File: src/rtl/ofs_plat_host_chan_tie_off_pkg.sv
// ---------------------------------------------------------------------------
// ofs_plat_host_chan_tie_off_pkg
//
// Purpose: shared definitions for the CCI-P host channel tie-off.
//   - DFH_NULL_AFU   : default device feature header (type AFU, EOL=1, next=0)
//   - TID_W/ADDR_W/DATA_W : CCI-P MMIO request/response field widths
//   - rsp_entry_t    : one slot of the fixed-latency MMIO response pipeline
//   - is_dfh_addr()  : true when a DWORD address hits the 64-bit DFH register
// ---------------------------------------------------------------------------
package ofs_plat_host_chan_tie_off_pkg;

  localparam int TID_W  = 9;
  localparam int ADDR_W = 16;
  localparam int DATA_W = 64;

  localparam logic [DATA_W-1:0] DFH_NULL_AFU = 64'h1000_0100_0000_0000;

  typedef struct packed {
    logic              valid;
    logic [TID_W-1:0]  tid;
    logic [DATA_W-1:0] data;
  } rsp_entry_t;

  // The DFH is a 64-bit register, so both DWORD 0 and DWORD 1 select it.
  function automatic logic is_dfh_addr(input logic [ADDR_W-1:0] addr);
    return (addr[ADDR_W-1:1] == 15'd0);
  endfunction

endpackage

File: src/rtl/ofs_plat_host_chan_ccip_tie_off_port.sv
// ---------------------------------------------------------------------------
// ofs_plat_host_chan_ccip_tie_off_port
//
// Purpose: ties off one native CCI-P host channel. Memory request channels
// c0/c1 are held idle; every MMIO read is answered on c2 exactly RSP_LATENCY
// cycles after the request through a shift register with RSP_LATENCY slots,
// so back-to-back reads need no flow control.
//
// Optional statistics (macro OFS_PLAT_HOST_CHAN_TIE_OFF_STATS_EN): saturating
// read/write/stray-response counters and a sticky protocol-error flag. With
// the macro undefined the statistics outputs are constant 0 and no counter
// flops exist.
//
// Ports:
//   clk, reset                 clock, asynchronous active-high reset
//   i_c0_mmio_rd_valid/wr_valid MMIO read / write request strobes
//   i_c0_tid, i_c0_addr        MMIO request header (tid, DWORD address)
//   i_c0_rsp_valid, i_c1_rsp_valid  memory responses (never expected)
//   o_c0_valid, o_c1_valid     memory request valids (always 0)
//   o_c2_mmio_rd_valid/tid/data  registered MMIO read response
//   o_mmio_rd_cnt, o_mmio_wr_cnt, o_stray_rsp_cnt, o_proto_err  statistics
// ---------------------------------------------------------------------------
module ofs_plat_host_chan_ccip_tie_off_port
  import ofs_plat_host_chan_tie_off_pkg::*;
#(
  parameter int                RSP_LATENCY     = 2,
  parameter logic [DATA_W-1:0] DFH_VALUE       = DFH_NULL_AFU,
  parameter logic [DATA_W-1:0] DEFAULT_RD_DATA = 64'h0,
  parameter int                CNT_WIDTH       = 32
) (
  input  logic                 clk,
  input  logic                 reset,
  input  logic                 i_c0_mmio_rd_valid,
  input  logic                 i_c0_mmio_wr_valid,
  input  logic [TID_W-1:0]     i_c0_tid,
  input  logic [ADDR_W-1:0]    i_c0_addr,
  input  logic                 i_c0_rsp_valid,
  input  logic                 i_c1_rsp_valid,
  output logic                 o_c0_valid,
  output logic                 o_c1_valid,
  output logic                 o_c2_mmio_rd_valid,
  output logic [TID_W-1:0]     o_c2_tid,
  output logic [DATA_W-1:0]    o_c2_data,
  output logic [CNT_WIDTH-1:0] o_mmio_rd_cnt,
  output logic [CNT_WIDTH-1:0] o_mmio_wr_cnt,
  output logic [CNT_WIDTH-1:0] o_stray_rsp_cnt,
  output logic                 o_proto_err
);

  rsp_entry_t r_pipe [RSP_LATENCY];
  rsp_entry_t w_new_entry;

  // No memory requests are ever issued.
  assign o_c0_valid = 1'b0;
  assign o_c1_valid = 1'b0;

  // Build the response entry for this cycle; idle slots carry zero tid/data
  // so c2 hdr/data read 0 whenever no response is being presented.
  always_comb begin
    w_new_entry = '0;
    if (i_c0_mmio_rd_valid) begin
      w_new_entry.valid = 1'b1;
      w_new_entry.tid   = i_c0_tid;
      if (is_dfh_addr(i_c0_addr)) begin
        w_new_entry.data = DFH_VALUE;
      end else begin
        w_new_entry.data = DEFAULT_RD_DATA;
      end
    end else begin
      w_new_entry = '0;
    end
  end

  // Fixed-latency response shift register; reset drops in-flight responses.
  always_ff @(posedge clk or posedge reset) begin
    if (reset) begin
      for (int i = 0; i < RSP_LATENCY; i++) begin
        r_pipe[i] <= '0;
      end
    end else begin
      r_pipe[0] <= w_new_entry;
      for (int i = 1; i < RSP_LATENCY; i++) begin
        r_pipe[i] <= r_pipe[i-1];
      end
    end
  end

  // c2 is driven straight from the last pipeline flop.
  assign o_c2_mmio_rd_valid = r_pipe[RSP_LATENCY-1].valid;
  assign o_c2_tid           = r_pipe[RSP_LATENCY-1].tid;
  assign o_c2_data          = r_pipe[RSP_LATENCY-1].data;

`ifdef OFS_PLAT_HOST_CHAN_TIE_OFF_STATS_EN
  logic [CNT_WIDTH-1:0] r_rd_cnt;
  logic [CNT_WIDTH-1:0] r_wr_cnt;
  logic [CNT_WIDTH-1:0] r_stray_cnt;
  logic                 r_proto_err;
  logic [1:0]           w_stray_inc;

  // Saturating add: the extra carry bit detects overflow, which clamps to all-ones.
  function automatic logic [CNT_WIDTH-1:0] sat_add(input logic [CNT_WIDTH-1:0] cnt,
                                                   input logic [1:0]           inc);
    logic [CNT_WIDTH:0] sum;
    sum = {1'b0, cnt} + (CNT_WIDTH+1)'(inc);
    if (sum[CNT_WIDTH]) begin
      return '1;
    end else begin
      return sum[CNT_WIDTH-1:0];
    end
  endfunction

  // A c0 and a c1 stray response in the same cycle count as two.
  assign w_stray_inc = {1'b0, i_c0_rsp_valid} + {1'b0, i_c1_rsp_valid};

  // Statistics counters and sticky protocol-error flag.
  always_ff @(posedge clk or posedge reset) begin
    if (reset) begin
      r_rd_cnt    <= '0;
      r_wr_cnt    <= '0;
      r_stray_cnt <= '0;
      r_proto_err <= 1'b0;
    end else begin
      r_rd_cnt    <= sat_add(r_rd_cnt,    {1'b0, i_c0_mmio_rd_valid});
      r_wr_cnt    <= sat_add(r_wr_cnt,    {1'b0, i_c0_mmio_wr_valid});
      r_stray_cnt <= sat_add(r_stray_cnt, w_stray_inc);
      r_proto_err <= r_proto_err | i_c0_rsp_valid | i_c1_rsp_valid;
    end
  end

  assign o_mmio_rd_cnt   = r_rd_cnt;
  assign o_mmio_wr_cnt   = r_wr_cnt;
  assign o_stray_rsp_cnt = r_stray_cnt;
  assign o_proto_err     = r_proto_err;
`else
  // Statistics compiled out: outputs stay as ports, driven constant 0.
  logic w_unused_ok;
  assign w_unused_ok     = &{1'b0, i_c0_mmio_wr_valid, i_c0_rsp_valid, i_c1_rsp_valid};
  assign o_mmio_rd_cnt   = '0;
  assign o_mmio_wr_cnt   = '0;
  assign o_stray_rsp_cnt = '0;
  assign o_proto_err     = 1'b0;
`endif

endmodule

File: src/rtl/ofs_plat_host_chan_ccip_multi_tie_off.sv
// ---------------------------------------------------------------------------
// ofs_plat_host_chan_ccip_multi_tie_off
//
// Purpose: ties off NUM_PORTS unused native CCI-P host channels on the FIU
// side. Each channel is handled by an independent
// ofs_plat_host_chan_ccip_tie_off_port instance: no memory requests, every
// MMIO read answered (DWORD 0/1 -> DFH_VALUE, else DEFAULT_RD_DATA) after
// RSP_LATENCY cycles, MMIO writes absorbed.
//
// The CCI-P channel of each port is carried as flattened per-port fields
// (index p selects the port).
//
// Optional statistics: define OFS_PLAT_HOST_CHAN_TIE_OFF_STATS_EN to build
// the per-port counters and proto_err; otherwise they read constant 0.
//
// Ports:
//   clk, reset                   clock, asynchronous active-high reset
//   i_rx_c0_mmio_rd_valid[p]     MMIO read request
//   i_rx_c0_mmio_wr_valid[p]     MMIO write request (data discarded)
//   i_rx_c0_tid[p], i_rx_c0_addr[p]  MMIO request header
//   i_rx_c0_rsp_valid[p], i_rx_c1_rsp_valid[p]  stray memory responses
//   o_tx_c0_valid[p], o_tx_c1_valid[p]  memory request valids (always 0)
//   o_tx_c2_mmio_rd_valid[p], o_tx_c2_tid[p], o_tx_c2_data[p]  MMIO response
//   mmio_rd_cnt[p], mmio_wr_cnt[p], stray_rsp_cnt[p], proto_err[p]  statistics
// ---------------------------------------------------------------------------
module ofs_plat_host_chan_ccip_multi_tie_off
  import ofs_plat_host_chan_tie_off_pkg::*;
#(
  parameter int                NUM_PORTS       = 1,
  parameter int                RSP_LATENCY     = 2,
  parameter logic [DATA_W-1:0] DFH_VALUE       = DFH_NULL_AFU,
  parameter logic [DATA_W-1:0] DEFAULT_RD_DATA = 64'h0,
  parameter int                CNT_WIDTH       = 32
) (
  input  logic                                clk,
  input  logic                                reset,
  input  logic [NUM_PORTS-1:0]                i_rx_c0_mmio_rd_valid,
  input  logic [NUM_PORTS-1:0]                i_rx_c0_mmio_wr_valid,
  input  logic [NUM_PORTS-1:0][TID_W-1:0]     i_rx_c0_tid,
  input  logic [NUM_PORTS-1:0][ADDR_W-1:0]    i_rx_c0_addr,
  input  logic [NUM_PORTS-1:0]                i_rx_c0_rsp_valid,
  input  logic [NUM_PORTS-1:0]                i_rx_c1_rsp_valid,
  output logic [NUM_PORTS-1:0]                o_tx_c0_valid,
  output logic [NUM_PORTS-1:0]                o_tx_c1_valid,
  output logic [NUM_PORTS-1:0]                o_tx_c2_mmio_rd_valid,
  output logic [NUM_PORTS-1:0][TID_W-1:0]     o_tx_c2_tid,
  output logic [NUM_PORTS-1:0][DATA_W-1:0]    o_tx_c2_data,
  output logic [NUM_PORTS-1:0][CNT_WIDTH-1:0] mmio_rd_cnt,
  output logic [NUM_PORTS-1:0][CNT_WIDTH-1:0] mmio_wr_cnt,
  output logic [NUM_PORTS-1:0][CNT_WIDTH-1:0] stray_rsp_cnt,
  output logic [NUM_PORTS-1:0]                proto_err
);

  for (genvar p = 0; p < NUM_PORTS; p++) begin : g_port
    ofs_plat_host_chan_ccip_tie_off_port #(
      .RSP_LATENCY     (RSP_LATENCY),
      .DFH_VALUE       (DFH_VALUE),
      .DEFAULT_RD_DATA (DEFAULT_RD_DATA),
      .CNT_WIDTH       (CNT_WIDTH)
    ) u_port (
      .clk                (clk),
      .reset              (reset),
      .i_c0_mmio_rd_valid (i_rx_c0_mmio_rd_valid[p]),
      .i_c0_mmio_wr_valid (i_rx_c0_mmio_wr_valid[p]),
      .i_c0_tid           (i_rx_c0_tid[p]),
      .i_c0_addr          (i_rx_c0_addr[p]),
      .i_c0_rsp_valid     (i_rx_c0_rsp_valid[p]),
      .i_c1_rsp_valid     (i_rx_c1_rsp_valid[p]),
      .o_c0_valid         (o_tx_c0_valid[p]),
      .o_c1_valid         (o_tx_c1_valid[p]),
      .o_c2_mmio_rd_valid (o_tx_c2_mmio_rd_valid[p]),
      .o_c2_tid           (o_tx_c2_tid[p]),
      .o_c2_data          (o_tx_c2_data[p]),
      .o_mmio_rd_cnt      (mmio_rd_cnt[p]),
      .o_mmio_wr_cnt      (mmio_wr_cnt[p]),
      .o_stray_rsp_cnt    (stray_rsp_cnt[p]),
      .o_proto_err        (proto_err[p])
    );
  end

endmodule

File: config.mk
export PLATFORM = asap7
export DESIGN_NAME = ofs_plat_host_chan_ccip_multi_tie_off
export DESIGN_NICKNAME = d
export VERILOG_FILES = /design/src/rtl/ofs_plat_host_chan_tie_off_pkg.sv /design/src/rtl/ofs_plat_host_chan_ccip_tie_off_port.sv /design/src/rtl/ofs_plat_host_chan_ccip_multi_tie_off.sv
export SDC_FILE = /design/constraint.sdc
export NUM_CORES = 1
export LEC_CHECK = 0
export BUFFER_PORTS_ARGS = -buffer_cell BUFx4_ASAP7_75t_R
export CAP_MARGIN = 40
export CORE_MARGIN = 1
export CORE_UTILIZATION = 40
export CORNER = BC
export DETAILED_ROUTE_END_ITERATION = 16
export PLACE_DENSITY = 0.92
export RECOVER_POWER = 25
export SLEW_MARGIN = 0
export SYNTH_ARGS = -nofsm -noshare
export SYNTH_HDL_FRONTEND = slang
export SYNTH_SLANG_ARGS = --single-unit
export TNS_END_PERCENT = 100
File: constraint.sdc
# times in ps, capacitances in fF
create_clock -name clk -period 130 [get_ports clk]
set_input_delay 6.5 -clock clk [delete_from_list [all_inputs] [get_ports clk]]
set_output_delay 6.5 -clock clk [all_outputs]
set_load 2 [all_outputs]
### Word level (Yosys, flattened, before mapping)

Index checks and enable logic that the tools add are counted.

* input port bits: 31
* flip-flop bits (word level): 148
* output and inout bits: 173

* mux-type cells: 2
* reductions and logical operators: 1

Operators by type and width (number)
* 2-to-1 mux 74 bit: 1
* 2-to-1 mux 61 bit: 1
* zero test 15 bit: 1

### Logic depth before layout (Yosys ltp)

Gate-level depths: netlist (run 1).

* depth in word-level cells: 3
* depth in mapped cells: 4

### Least setup slack after synthesis (run 1)

No wires, ideal clock.

* path type: input-to-reg
* start: in i_rx_c0_addr[3] in the netlist's numbering
* end: reg g_port[0].u_port.r_pipe[114] in the netlist's numbering
* stages on the path: 3
* data required time: 114.8 ps
* arrival: 74.3 ps
* buffers on the path: 0
* path slack: 40.5 ps
* cell sequence: OR4x1 > OR5x1 > NOR3x1

RTL lines
* from (decl): line ofs_plat_host_chan_ccip_multi_tie_off.sv:40 `input logic [NUM_PORTS-1:0][ADDR_W-1:0] i_rx_c0_addr,`
* to (signal, indexed assignment): line ofs_plat_host_chan_ccip_tie_off_port.sv:83 `r_pipe[i] <= r_pipe[i-1];`
* to (decl): line ofs_plat_host_chan_ccip_tie_off_port.sv:50 `rsp_entry_t r_pipe [RSP_LATENCY];`

==> key figures, run 1 <==
Worst setup path
  – Req. time, crit path: 124 ps
  – CP Capture Type: output pin
  – Crit start category: flip-flop
  – Worst path arrival time: about 110 ps
  – WS Path Type: reg2out
  – Crit Path Max Fanout: 2

Drt
  – Initial drt markers: 29
  – Via/cell ratio: 3.666
  – Pre-antenna DRT Iters: 2
  – DR WL/cell: 1.170 um
  – Total wire length: 427 um
  – DRC violations left: 0
  – Post-DRT Antenna Nets: 0
  – Via Count: 1338

Die
  – Initial Util: 40.75%
  – FP Rows: 28
  – Top Ports: 204
  – Die X-Extent: 9.658 um
  – Die height: 9.658 um
  – Core Region: 57.56 um2
  – Die Area: 93.28 um2

Power and ir drop
  – Pwr Density: approximately 17000 mW/mm2
  – Combinational share of power: 36.0%
  – Net switching power: roughly 180 uW
  – Static Leak: ~8.4 nW
  – Worst VDD drop: 3.397 mV
  – Final Power: roughly 450 uW
  – Int Pwr: 270.5 uW
  – Clock Power Share: 21.7%
  – Switching Share: 40.05%
  – Sequential Power Share: 42.3%

Placement
  – # port buffers: 38
  – Final HPWL DP: roughly 380 um
  – GPL Wtd Cong: between 0.5 and 0.6
  – Post-Place Cell Area: 24.36 um2

Yosys
  – Avg Synthesized Cell Area: 0.09983 um2
  – Post-synthesis sequential area ratio: 35.55%
  – Yosys reg bits: 22
  – Ranking of synthesized cells by area: BUFx2 54%, DFFASRHQNx1 36%, INVx1 4.5%
  – Cell area after synthesis: 23.46 um2
  – Syn. warnings: 1
  – Netlist cell types: 9
  – Yosys top cell by area: BUFx2
  – Mapped Cells: 235
  – Synth top area share: 53.76%

Timing
  – Worst Tran Pin Value: 67.38 ps
  – Clock skew: 1.924 ps
  – # setup viols final: 0
  – Final Max Tran Viols: 0
  – Worst hold margin: 5.936 ps
  – Tcrit/Tclk final: 85.86%
  – Slew HR: 78.94%
  – Setup_tns: 0 ps
  – FMAX: 8.959 GHz
  – Final hold vios: 0
  – RSZ-0062 raised after global routing: no
  – Fin crit period: 111.6 ps

CTS
  – Root buffer cell: BUFx2
  – Worst-case clock buffer depth: 2
  – CTS tree: done
  – CTS Buf Count: 3
  – H-tree levels: 1
  – Clock Latency Late Sink: 33 ps
  – Cts repair resizes: 0
  – Clk slew on worst S/H paths: 23 ps
  – CTS sink count: 22

Cells and area
  – Commonest non-fill, non-tap cells in the layout: 161 x TIELOx1, 38 x BUFx4, 28 x BUFx2
  – Nets@finish: approximately 340
  – Ant diodes: 0
  – Commonest non-fill, non-tap cell in the layout: TIELOx1
  – Design Area, Final: 26.32 um2
  – Fin util: 45.72%
  – Area growth syn-to-layout: 12.18%
  – Share of cells above drive strength 1: 24.27%

Hold path
  – Min-delay worst type: in2reg

Flow run
  – Maxcap violations: 0

Global route
  – Maximum number of pins on one net before global-route repair: 23
  – First-pass GRT wire length: about 600 um
  – Vias in the first global route: approximately 1500
  – All-Layer GR Usage: 5.117%
  – Total global routing overflow: 0

Run status
  – Status: finished, final reports clean
worst max-delay path, stage by stage (launching register included):
cell and delay, ps:
DFFASRHQNx1 43, INVx1 10, BUFx4 19
routing by layer:
metal	track usage (%)	wire length, um	vias up
M4	6.259	115	105
M1	-	-	481
M5	6.906	97	0
M3	7.367	138	219
M7	0	0	-
M6	0	0	0
M2	5.965	76	533
timing repair:
item,in CTS,in global routing
setup buffers,0,0
hold endpoints to repair,33,0
hold buffers,24,0
cells in the mapped netlist:
cell type,instances
BUFx2,173
INVx1,24
DFFASRHQNx1,22
AND2x2,9
OR4x1,3
NOR3x1,1
OR5x1,1
TIEHIx1,1
TIELOx1,1
per-stage QoR:
stage                     cells  setup WS [ps]
after detailed placement    338          20.43
after CTS                   365          16.62
after floorplan             416          40.54
after global routing        365          11.96
after global placement      338          22.45
final                       365          18.39
final timing paths:
check,start,to,slack (ps),cells past startpoint
hold reg to reg,g_port[0].u_port.r_pipe[139],g_port[0].u_port.o_c2_tid[1],29,1
min in group asynchronous,reset,g_port[0].u_port.o_c2_tid[0],12,4
hold / removal,i_rx_c0_mmio_rd_valid,g_port[0].u_port.r_pipe[147],6,3
max in group asynchronous,reset,g_port[0].u_port.r_pipe[142],100,4
setup reg to reg,g_port[0].u_port.r_pipe[139],g_port[0].u_port.o_c2_tid[1],69,1
setup / recovery,g_port[0].u_port.o_c2_data[40],o_tx_c2_data[60],18,2
layout make-up:
class	count	area (um2)
fillers	292	31.24
well taps	56	1.633
flip-flops and latches	22	8.340
tie cells	183	8.004
inverters	24	1.050
clock buffers	3	0.2187
repair buffers	63	5.701
multi-input cells	14	1.371
flip-flops by register name, indices dropped and copies added (netlist names):
signal / cells
g_port.u_port.o_c2_mmio_rd_valid: 1
g_port.u_port.o_c2_tid: 9
g_port.u_port.r_pipe: 11
g_port.u_port.o_c2_data: 1
power groups by stage:
| stage | registers (mW) | logic (mW) | clock network (mW) |
|---|---|---|---|
| finish | 0.191 | 0.162 | 0.0981 |
| global route | 0.191 | 0.172 | 0.108 |
| CTS | 0.191 | 0.156 | 0.101 |
| detailed placement | 0.196 | 0.142 | 0 |
| global placement | 0.196 | 0.141 | 0 |
| floorplan | 0.196 | 0.212 | 0 |
logic make-up after synthesis:
logic type             share of synthesized area, %
buffers and inverters                         58.23
flip-flops                                    35.55
other                                        0.3729
AND/OR/NAND/NOR                               5.842
(Power assumes the default switching activity.)
==> run 2, diff against run 1 <==
--- a/config.mk
+++ b/config.mk
@@ -8,10 +8,10 @@
 export BUFFER_PORTS_ARGS = -buffer_cell BUFx4_ASAP7_75t_R
 export CAP_MARGIN = 40
 export CORE_MARGIN = 1
-export CORE_UTILIZATION = 40
+export CORE_UTILIZATION = 37
 export CORNER = BC
 export DETAILED_ROUTE_END_ITERATION = 16
-export PLACE_DENSITY = 0.92
+export PLACE_DENSITY = 0.87
 export RECOVER_POWER = 25
 export SLEW_MARGIN = 0
 export SYNTH_ARGS = -nofsm -noshare
==> constraint.sdc (replaced) <==
# times in ps, capacitances in fF
create_clock -name clk -period 110 [get_ports clk]
set_input_delay 5.5 -clock clk [delete_from_list [all_inputs] [get_ports clk]]
set_output_delay 5.5 -clock clk [all_outputs]
set_load 2 [all_outputs]
==> run 2 against run 1 <==
  * Global-route usage is 0.47 points lower
  * Hold slack worse by 2.1 ps
  * Critical path depth stayed put
  * Non-clock buffer count did not move
  * Via count shrank 1.6%
  * Sequential share of layout area shrank 0.50 points
  * Setup slack worse by 18 ps
  * Largest power group unchanged
  * Die area rose by 6.4%
  * Sequential cell count is the same
  * Core utilization is 2.4 points lower
==> key figures, run 2 (same netlist as run 1, synthesis figures left out) <==
Drt
  – DRC violations left: 0 (unchanged)
  – Via/cell ratio: 3.579 (-2.4%)
  – DR WL/cell: 1.136 um (-2.9%)
  – Total wire length: 418 um (-2.1%)
  – Pre-antenna DRT Iters: 2 (unchanged)
  – Post-DRT Antenna Nets: 0 (unchanged)
  – Initial drt markers: 20 (-31%)
  – Via Count: 1317 (-1.6%)

Placement
  – Final HPWL DP: 394.1 um (+3.2%)
  – GPL Wtd Cong: 0.5835 (+12%)
  – Post-Place Cell Area: 24.42 um2 (+0.24%)
  – # port buffers: 38 (unchanged)

CTS
  – Worst-case clock buffer depth: 2 (unchanged)
  – CTS tree: done
  – Root buffer cell: BUFx2
  – Clock Latency Late Sink: 33 ps (about the same)
  – H-tree levels: 1 (unchanged)
  – Clk slew on worst S/H paths: 25 ps (+2 ps)
  – CTS Buf Count: 3 (unchanged)
  – Post-CTS Setup Inserts: 0 (unchanged)
  – CTS sink count: 22 (unchanged)

Cells and area
  – Share of cells above drive strength 1: 24.84% (+0.57 points)
  – Number of flip-flops in the largest register: 11 (unchanged)
  – Commonest non-fill, non-tap cells in the layout: 161 x TIELOx1, 28 x BUFx2, 26 x BUFx4
  – Ant diodes: 0 (unchanged)
  – Commonest non-fill, non-tap cell in the layout: TIELOx1
  – Design Area, Final: 26.74 um2 (+1.6%)
  – Area growth syn-to-layout: 13.98%
  – Largest reg by FF count: g_port.u_port.r_pipe
  – Fin util: 43.32% (-2.4 points)
  – Nets@finish: 342 (unchanged)

Timing
  – # setup viols final: 0 (unchanged)
  – Tcrit/Tclk final: 99.41%
  – FMAX: 9.145 GHz
  – Clock skew: 2.404 ps (+0.4797 ps)
  – Fin crit period: approximately 110 ps
  – Worst Tran Pin Value: 64.81 ps (-2.564 ps)
  – Final Max Tran Viols: 0 (unchanged)
  – Slew HR: 79.75% (+0.80 points)
  – RSZ-0062 raised after global routing: yes
  – Final hold vios: 0 (unchanged)

Worst setup path
  – RR Endpoint: g_port[0].u_port.o_c2_tid[5]
  – CP Capture Type: output pin
  – Crit start category: flip-flop
  – WS Path Type: reg2out
  – Worst r2r src: g_port[0].u_port.r_pipe[143]
  – Worst Reg-to-Reg Cells: 1 (unchanged)
  – Reg2Reg Setup Slack: 48 ps (-21 ps)
  – Worst path arrival time: 104 ps (about the same)
  – Req. time, crit path: 105 ps (-19 ps)
  – Crit Path Max Fanout: 2 (unchanged)

Hold path
  – Hold path endpoint: g_port[0].u_port.r_pipe[147]
  – Worst hold stages: 3 (unchanged)
  – Min-delay worst type: in2reg
  – Hold_sp: i_rx_c0_mmio_rd_valid

Die
  – Die height: 9.962 um (+3.1%)
  – Initial Util: 38.00% (-2.8 points)
  – Core Region: 61.73 um2 (+7.2%)
  – Die Area: 99.24 um2 (+6.4%)
  – FP Rows: 29 (+3.6%)
  – Die X-Extent: 9.962 um (+3.1%)
  – Top Ports: 204 (unchanged)

Run status
  – Status: finished, final reports clean

Global route
  – Vias in the first global route: 1445 (-0.69%)
  – Maximum number of pins on one net before global-route repair: 23 (unchanged)
  – All-Layer GR Usage: 4.647% (-0.47 points)
  – First-pass GRT wire length: 601 um (unchanged)
  – Total global routing overflow: 0 (unchanged)

Power and ir drop
  – Combinational share of power: 33.3% (-2.7 points)
  – Sequential Power Share: 38.9% (-3.4 points)
  – Static Leak: 8.765 nW (+4.8%)
  – Final Power: 579.7 uW (+28%)
  – Int Pwr: 360.5 uW (+33%)
  – Switching Share: 37.80% (-2.2 points)
  – Worst VDD drop: 5.557 mV (+64%)
  – Net switching power: 219.1 uW (+21%)
  – Clock Power Share: 27.8% (+6.1 points)
  – Pwr Density: 21680 mW/mm2 (+26%)

Flow run
  – Maxcap violations: 0 (unchanged)
-- run 2: cell count changes in the layout (fill, tap and decap cells not counted) --
cell,delta
BUFx4,-12
BUFx4f,+12
BUFx8,+1
INVx1,-1
INVx2,+1
-- run 2: layer usage --
metal / up-vias / wire length, um / track usage, %
M2: 525 / 100 / 6.782
M1: 482 / - / -
M6: 0 / 0 / 0
M4: 94 / 103 / 5.218
M3: 216 / 144 / 7.170
M7: - / 0 / 0
M5: 0 / 70 / 4.542
-- run 2: layout make-up --
class                           instances  area (um2)
Tie cell                              183       8.004
Sequential cell                        22       8.340
Fill cell                             296       34.99
Tap cell                               58       1.691
Clock buffer                            4      0.3937
Timing Repair Buffer                   63       5.876
Inverter                               24       1.064
Multi-Input combinational cell         14       1.371
-- run 2: per-stage QoR --
stage,hold slack [ps],instances,setup TNS (ps),worst slack [ps]
floorplan,-4.472,416,0,21.54
global placement,17.18,340,0,3.319
detailed placement,17.32,340,0,2.016
CTS,3.777,368,-5.465,-2.760
global route,3.657,368,-9.811,-2.563
finish,3.854,368,0,0.6540
-- run 2: worst max path at each step --
stage / from / endpoint / cells past startpoint
final: g_port[0].u_port.o_c2_data[40] / o_tx_c2_data[60] / 2
after global routing: g_port[0].u_port.o_c2_data[40] / o_tx_c2_data[60] / 2
after CTS: g_port[0].u_port.o_c2_data[40] / o_tx_c2_data[60] / 2
after detailed placement: i_rx_c0_addr[3] / g_port[0].u_port.r_pipe[114] / 4
after global placement: i_rx_c0_addr[3] / g_port[0].u_port.r_pipe[114] / 4
after floorplan: i_rx_c0_addr[3] / g_port[0].u_port.r_pipe[114] / 3
-- run 2: timing repair --
action,in CTS,in global routing
hold endpoints to repair,33,0
hold buffers,24,0
resized for setup,2,11
endpoints found under the setup margin,4,12
gates cloned,0,0
-- run 2: power groups by stage --
stage	combinational, mW	clock, mW	sequential [mW]
CTS	0.185	0.164	0.226
detailed placement	0.168	0	0.232
finish	0.193	0.161	0.225
floorplan	0.250	0	0.231
global route	0.204	0.169	0.226
global placement	0.166	0	0.232
-- run 2: critical path, stage by stage, from the launching register on --
cell and delay, ps:
DFFASRHQNx1 46, INVx2 10, BUFx4f 14
==> run 3, diff against run 2 <==
--- a/config.mk
+++ b/config.mk
@@ -5,10 +5,11 @@
 export SDC_FILE = /design/constraint.sdc
 export NUM_CORES = 1
 export LEC_CHECK = 0
+export ABC_AREA = 1
 export BUFFER_PORTS_ARGS = -buffer_cell BUFx4_ASAP7_75t_R
 export CAP_MARGIN = 40
 export CORE_MARGIN = 1
-export CORE_UTILIZATION = 37
+export CORE_UTILIZATION = 38
 export CORNER = BC
 export DETAILED_ROUTE_END_ITERATION = 16
 export PLACE_DENSITY = 0.87
==> run 3 against run 2 <==
  * Largest cell class unchanged
  * Clock skew fell by 2.1 ps
  * Critical path depth did not move
  * Count of clock-buffer cells in the layout did not move
  * Critical path type unchanged
  * Via count rose by 2.5%
  * Clock power barely moved
  * Final cell count rose by 2.4%
  * Core utilization rose by 0.72 points
  * Setup slack improved by 0.43 ps
  * Die area rose by 1.6%
  * Register-to-register slack improved by 2 ps
  * Synthesized cell count rose by 5.1%
  * Global-route usage rose by 0.061 points
==> key figures, run 3 <==
Run status
  – Status: finished, final reports clean

Cells and area
  – Commonest non-fill, non-tap cells in the layout: 161 x TIELOx1, 27 x BUFx4, 25 x INVx1, 25 x BUFx2
  – Fin util: 44.04% (+0.72 points)
  – Design Area, Final: 27.56 um2 (+3.1%)
  – Area growth syn-to-layout: 12.10%
  – Nets@finish: 351 (+2.6%)
  – Share of cells above drive strength 1: 25.39% (+0.55 points)
  – Commonest non-fill, non-tap cell in the layout: TIELOx1
  – Fill cells: 308 (+4.1%)
  – Largest reg by FF count: g_port.u_port.r_pipe
  – Finished Layout Cells: 377 (+2.4%)
  – Number of flip-flops in the largest register: 11 (unchanged)
  – Ant diodes: 0 (unchanged)

Timing
  – Worst Tran Pin Value: 63.97 ps (-0.8414 ps)
  – Clock skew: 0.3048 ps (-2.099 ps)
  – FMAX: 9.181 GHz (+0.39%)
  – Fin crit period: 108.9 ps (-0.4301 ps)
  – RSZ-0062 raised after global routing: yes
  – Worst hold margin: 5.020 ps (+1.166 ps)
  – # setup viols final: 0 (unchanged)
  – Tcrit/Tclk final: 99.01% (-0.39 points)
  – Slew HR: 80.01% (+0.26 points)
  – Fin worst setup slack: 1.084 ps (+0.4301 ps)
  – Final hold vios: 0 (unchanged)
  – Final Max Tran Viols: 0 (unchanged)
  – Setup_tns: 0 ps (unchanged)

Power and ir drop
  – Combinational share of power: 34.4% (+1.1 points)
  – Net switching power: 222.6 uW (+1.6%)
  – Switching Share: 38.02% (+0.22 points)
  – Sequential Power Share: 38.5% (-0.4 points)
  – Int Pwr: 362.8 uW (+0.63%)
  – Pwr Density: 21240 mW/mm2 (-2.0%)
  – Clock Power Share: 27.2% (-0.6 points)
  – Static Leak: 9.312 nW (+6.2%)
  – Final Power: 585.4 uW (+0.98%)
  – Worst VDD drop: 5.822 mV (+4.8%)

Worst setup path
  – WS Path Type: reg2out
  – Req. time, crit path: 105 ps (about the same)
  – Crit start category: flip-flop
  – Reg2Reg Setup Slack: 50 ps (+2 ps)
  – Worst setup startpoint: g_port[0].u_port.o_c2_data[40]
  – CP Capture Type: output pin
  – Worst r2r src: g_port[0].u_port.r_pipe[146]
  – Worst path arrival time: 103 ps (about the same)
  – Crit Path Max Fanout: 2 (unchanged)

Die
  – Die height: 10.04 um (+0.80%)
  – FP Rows: 29 (unchanged)
  – Core Region: 62.58 um2 (+1.4%)
  – Die X-Extent: 10.04 um (+0.80%)
  – Die Area: 100.8 um2 (+1.6%)
  – Top Ports: 204 (unchanged)
  – Initial Util: 39.28% (+1.3 points)

Drt
  – Via/cell ratio: 3.581 (about the same)
  – Initial drt markers: 15 (-25%)
  – Pre-antenna DRT Iters: 2 (unchanged)
  – DR WL/cell: 1.125 um (-0.99%)
  – DRC violations left: 0 (unchanged)
  – Via Count: 1350 (+2.5%)
  – Total wire length: 424 um (+1.4%)
  – Post-DRT Antenna Nets: 0 (unchanged)

Yosys
  – Post-synthesis sequential area ratio: 33.93% (-1.6 points)
  – Cell area after synthesis: 24.58 um2 (+4.8%)
  – Simple-gate portion of the synthesized area: 9.490% (+3.6 points)
  – Combinational family with the most area after synthesis: buffers and inverters
  – Avg Synthesized Cell Area: 0.09952 um2 (-0.30%)
  – Syn. warnings: 1 (unchanged)
  – Post-synth top cells: 172 x BUFx2, 26 x INVx1, 22 x DFFASRHQNx1
  – Count leader, synth: BUFx2
  – Post-synthesis xor/xnor area fraction: 0% (unchanged)
  – Yosys top cell by area: BUFx2
  – Ranking of synthesized cells by area: BUFx2 51%, DFFASRHQNx1 34%, INVx1 4.6%
  – Netlist cell types: 11 (+2)
  – Synth top area share: 51.01% (-2.8 points)
  – Adder-cell share of the synthesized area: 0% (unchanged)
  – Most used DFF post-synth: DFFASRHQNx1
  – Post-synthesis compound-gate area fraction: 0% (unchanged)
  – Mapped Cells: 247 (+5.1%)
  – Yosys reg bits: 22 (unchanged)
  – Async set-or-reset flop fraction in the synthesized netlist: 100.0% (unchanged)

Placement
  – Post-Place Cell Area: 25.47 um2 (+4.3%)
  – Final HPWL DP: 393.3 um (-0.20%)
  – # port buffers: 38 (unchanged)
  – Placed instance count: 352 (+3.5%)
  – GPL Wtd Cong: 0.5111 (-12%)
  – Dpl ws: 30.73 ps (+28.72 ps)

CTS
  – CTS Buf Count: 3 (unchanged)
  – Root buffer cell: BUFx2
  – Clk slew on worst S/H paths: 24 ps (-2 ps)
  – Worst-case clock buffer depth: 2 (unchanged)
  – CTS tree: done
  – Post-CTS Setup Inserts: 0 (unchanged)
  – Clock Latency Late Sink: 33 ps (about the same)
  – H-tree levels: 1 (unchanged)
  – CTS sink count: 22 (unchanged)

Global route
  – Maximum number of pins on one net before global-route repair: 23 (unchanged)
  – Total global routing overflow: 0 (unchanged)
  – GR Layer Usage M2: 5.428% (-1.4 points)
  – Vias in the first global route: 1519 (+5.1%)
  – All-Layer GR Usage: 4.707% (+0.061 points)
  – Gr busiest metal: M3
  – M4 Use GR: 5.714% (+0.50 points)
  – GR Util M3: 8.328% (+1.2 points)
  – First-pass GRT wire length: 614 um (+2.2%)

Hold path
  – Min-delay worst type: in2reg
  – Hold_sp: i_rx_c0_addr[2]

Flow run
  – Maxcap violations: 0 (unchanged)
-- run 3: changes by cell type after synthesis --
cell and delta:
AND2x2 +3, BUFx2 -1, BUFx6f +1, INVx1 +2
NAND2x1 +2, NAND2x2 +2, NOR2x1 +6, NOR2x2 +2
NOR3x1 -1, OR4x1 -3, OR5x1 -1
-- run 3: final timing paths --
path / endpoint / depth (start not counted)
setup / recovery: o_tx_c2_data[60] / 2
hold / removal: g_port[0].u_port.r_pipe[114] / 5
setup reg to reg: g_port[0].u_port.o_c2_tid[8] / 1
hold reg to reg: g_port[0].u_port.o_c2_tid[5] / 1
max in group asynchronous: g_port[0].u_port.r_pipe[139] / 4
min in group asynchronous: g_port[0].u_port.r_pipe[138] / 4
-- run 3: layer usage --
layer  vias to the layer above  share of wire (%)  wire length [um]
M7                           -                  0                 0
M6                           0                  0                 0
M5                           0                 17                72
M4                         101                 26               112
M3                         212                 38               163
M2                         537                 18                75
M1                         500                  -                 -
-- run 3: logic make-up after synthesis --
family / count (synthesis)
other: 2
flip-flops: 22
buffers and inverters: 199
AND/OR/NAND/NOR: 24
-- run 3: power by group through the flow --
stage	Combinational (mW)	Sequential, mW	Clock [mW]
2_1_floorplan	0.258	0.231	0
3_3_place_gp	0.175	0.232	0
3_5_place_dp	0.176	0.232	0
4_1_cts	0.192	0.225	0.163
5_1_grt	0.213	0.226	0.168
6_report	0.201	0.225	0.159
-- run 3: worst max-delay path, cell delays in order (launching register included) --
cell,delay (ps)
DFFASRHQNx1,46
INVx2,10
BUFx4f,14
-- run 3: what timing repair did --
action,in CTS,in global routing
endpoints found under the setup margin,2,11
gates resized for setup,0,12
hold endpoints to repair,32,0
hold buffers,21,0
-- run 3: cell type report --
class                      instances  area, um2  area share (%)
inverter                          26      1.152           4.180
multi-input combinational         24      2.333           8.466
timing repair buffer              60      5.642           20.48
tap                               58      1.691           6.138
tie                              183      8.004           29.05
clock buffer                       4     0.3937           1.429
sequential                        22      8.340           30.26
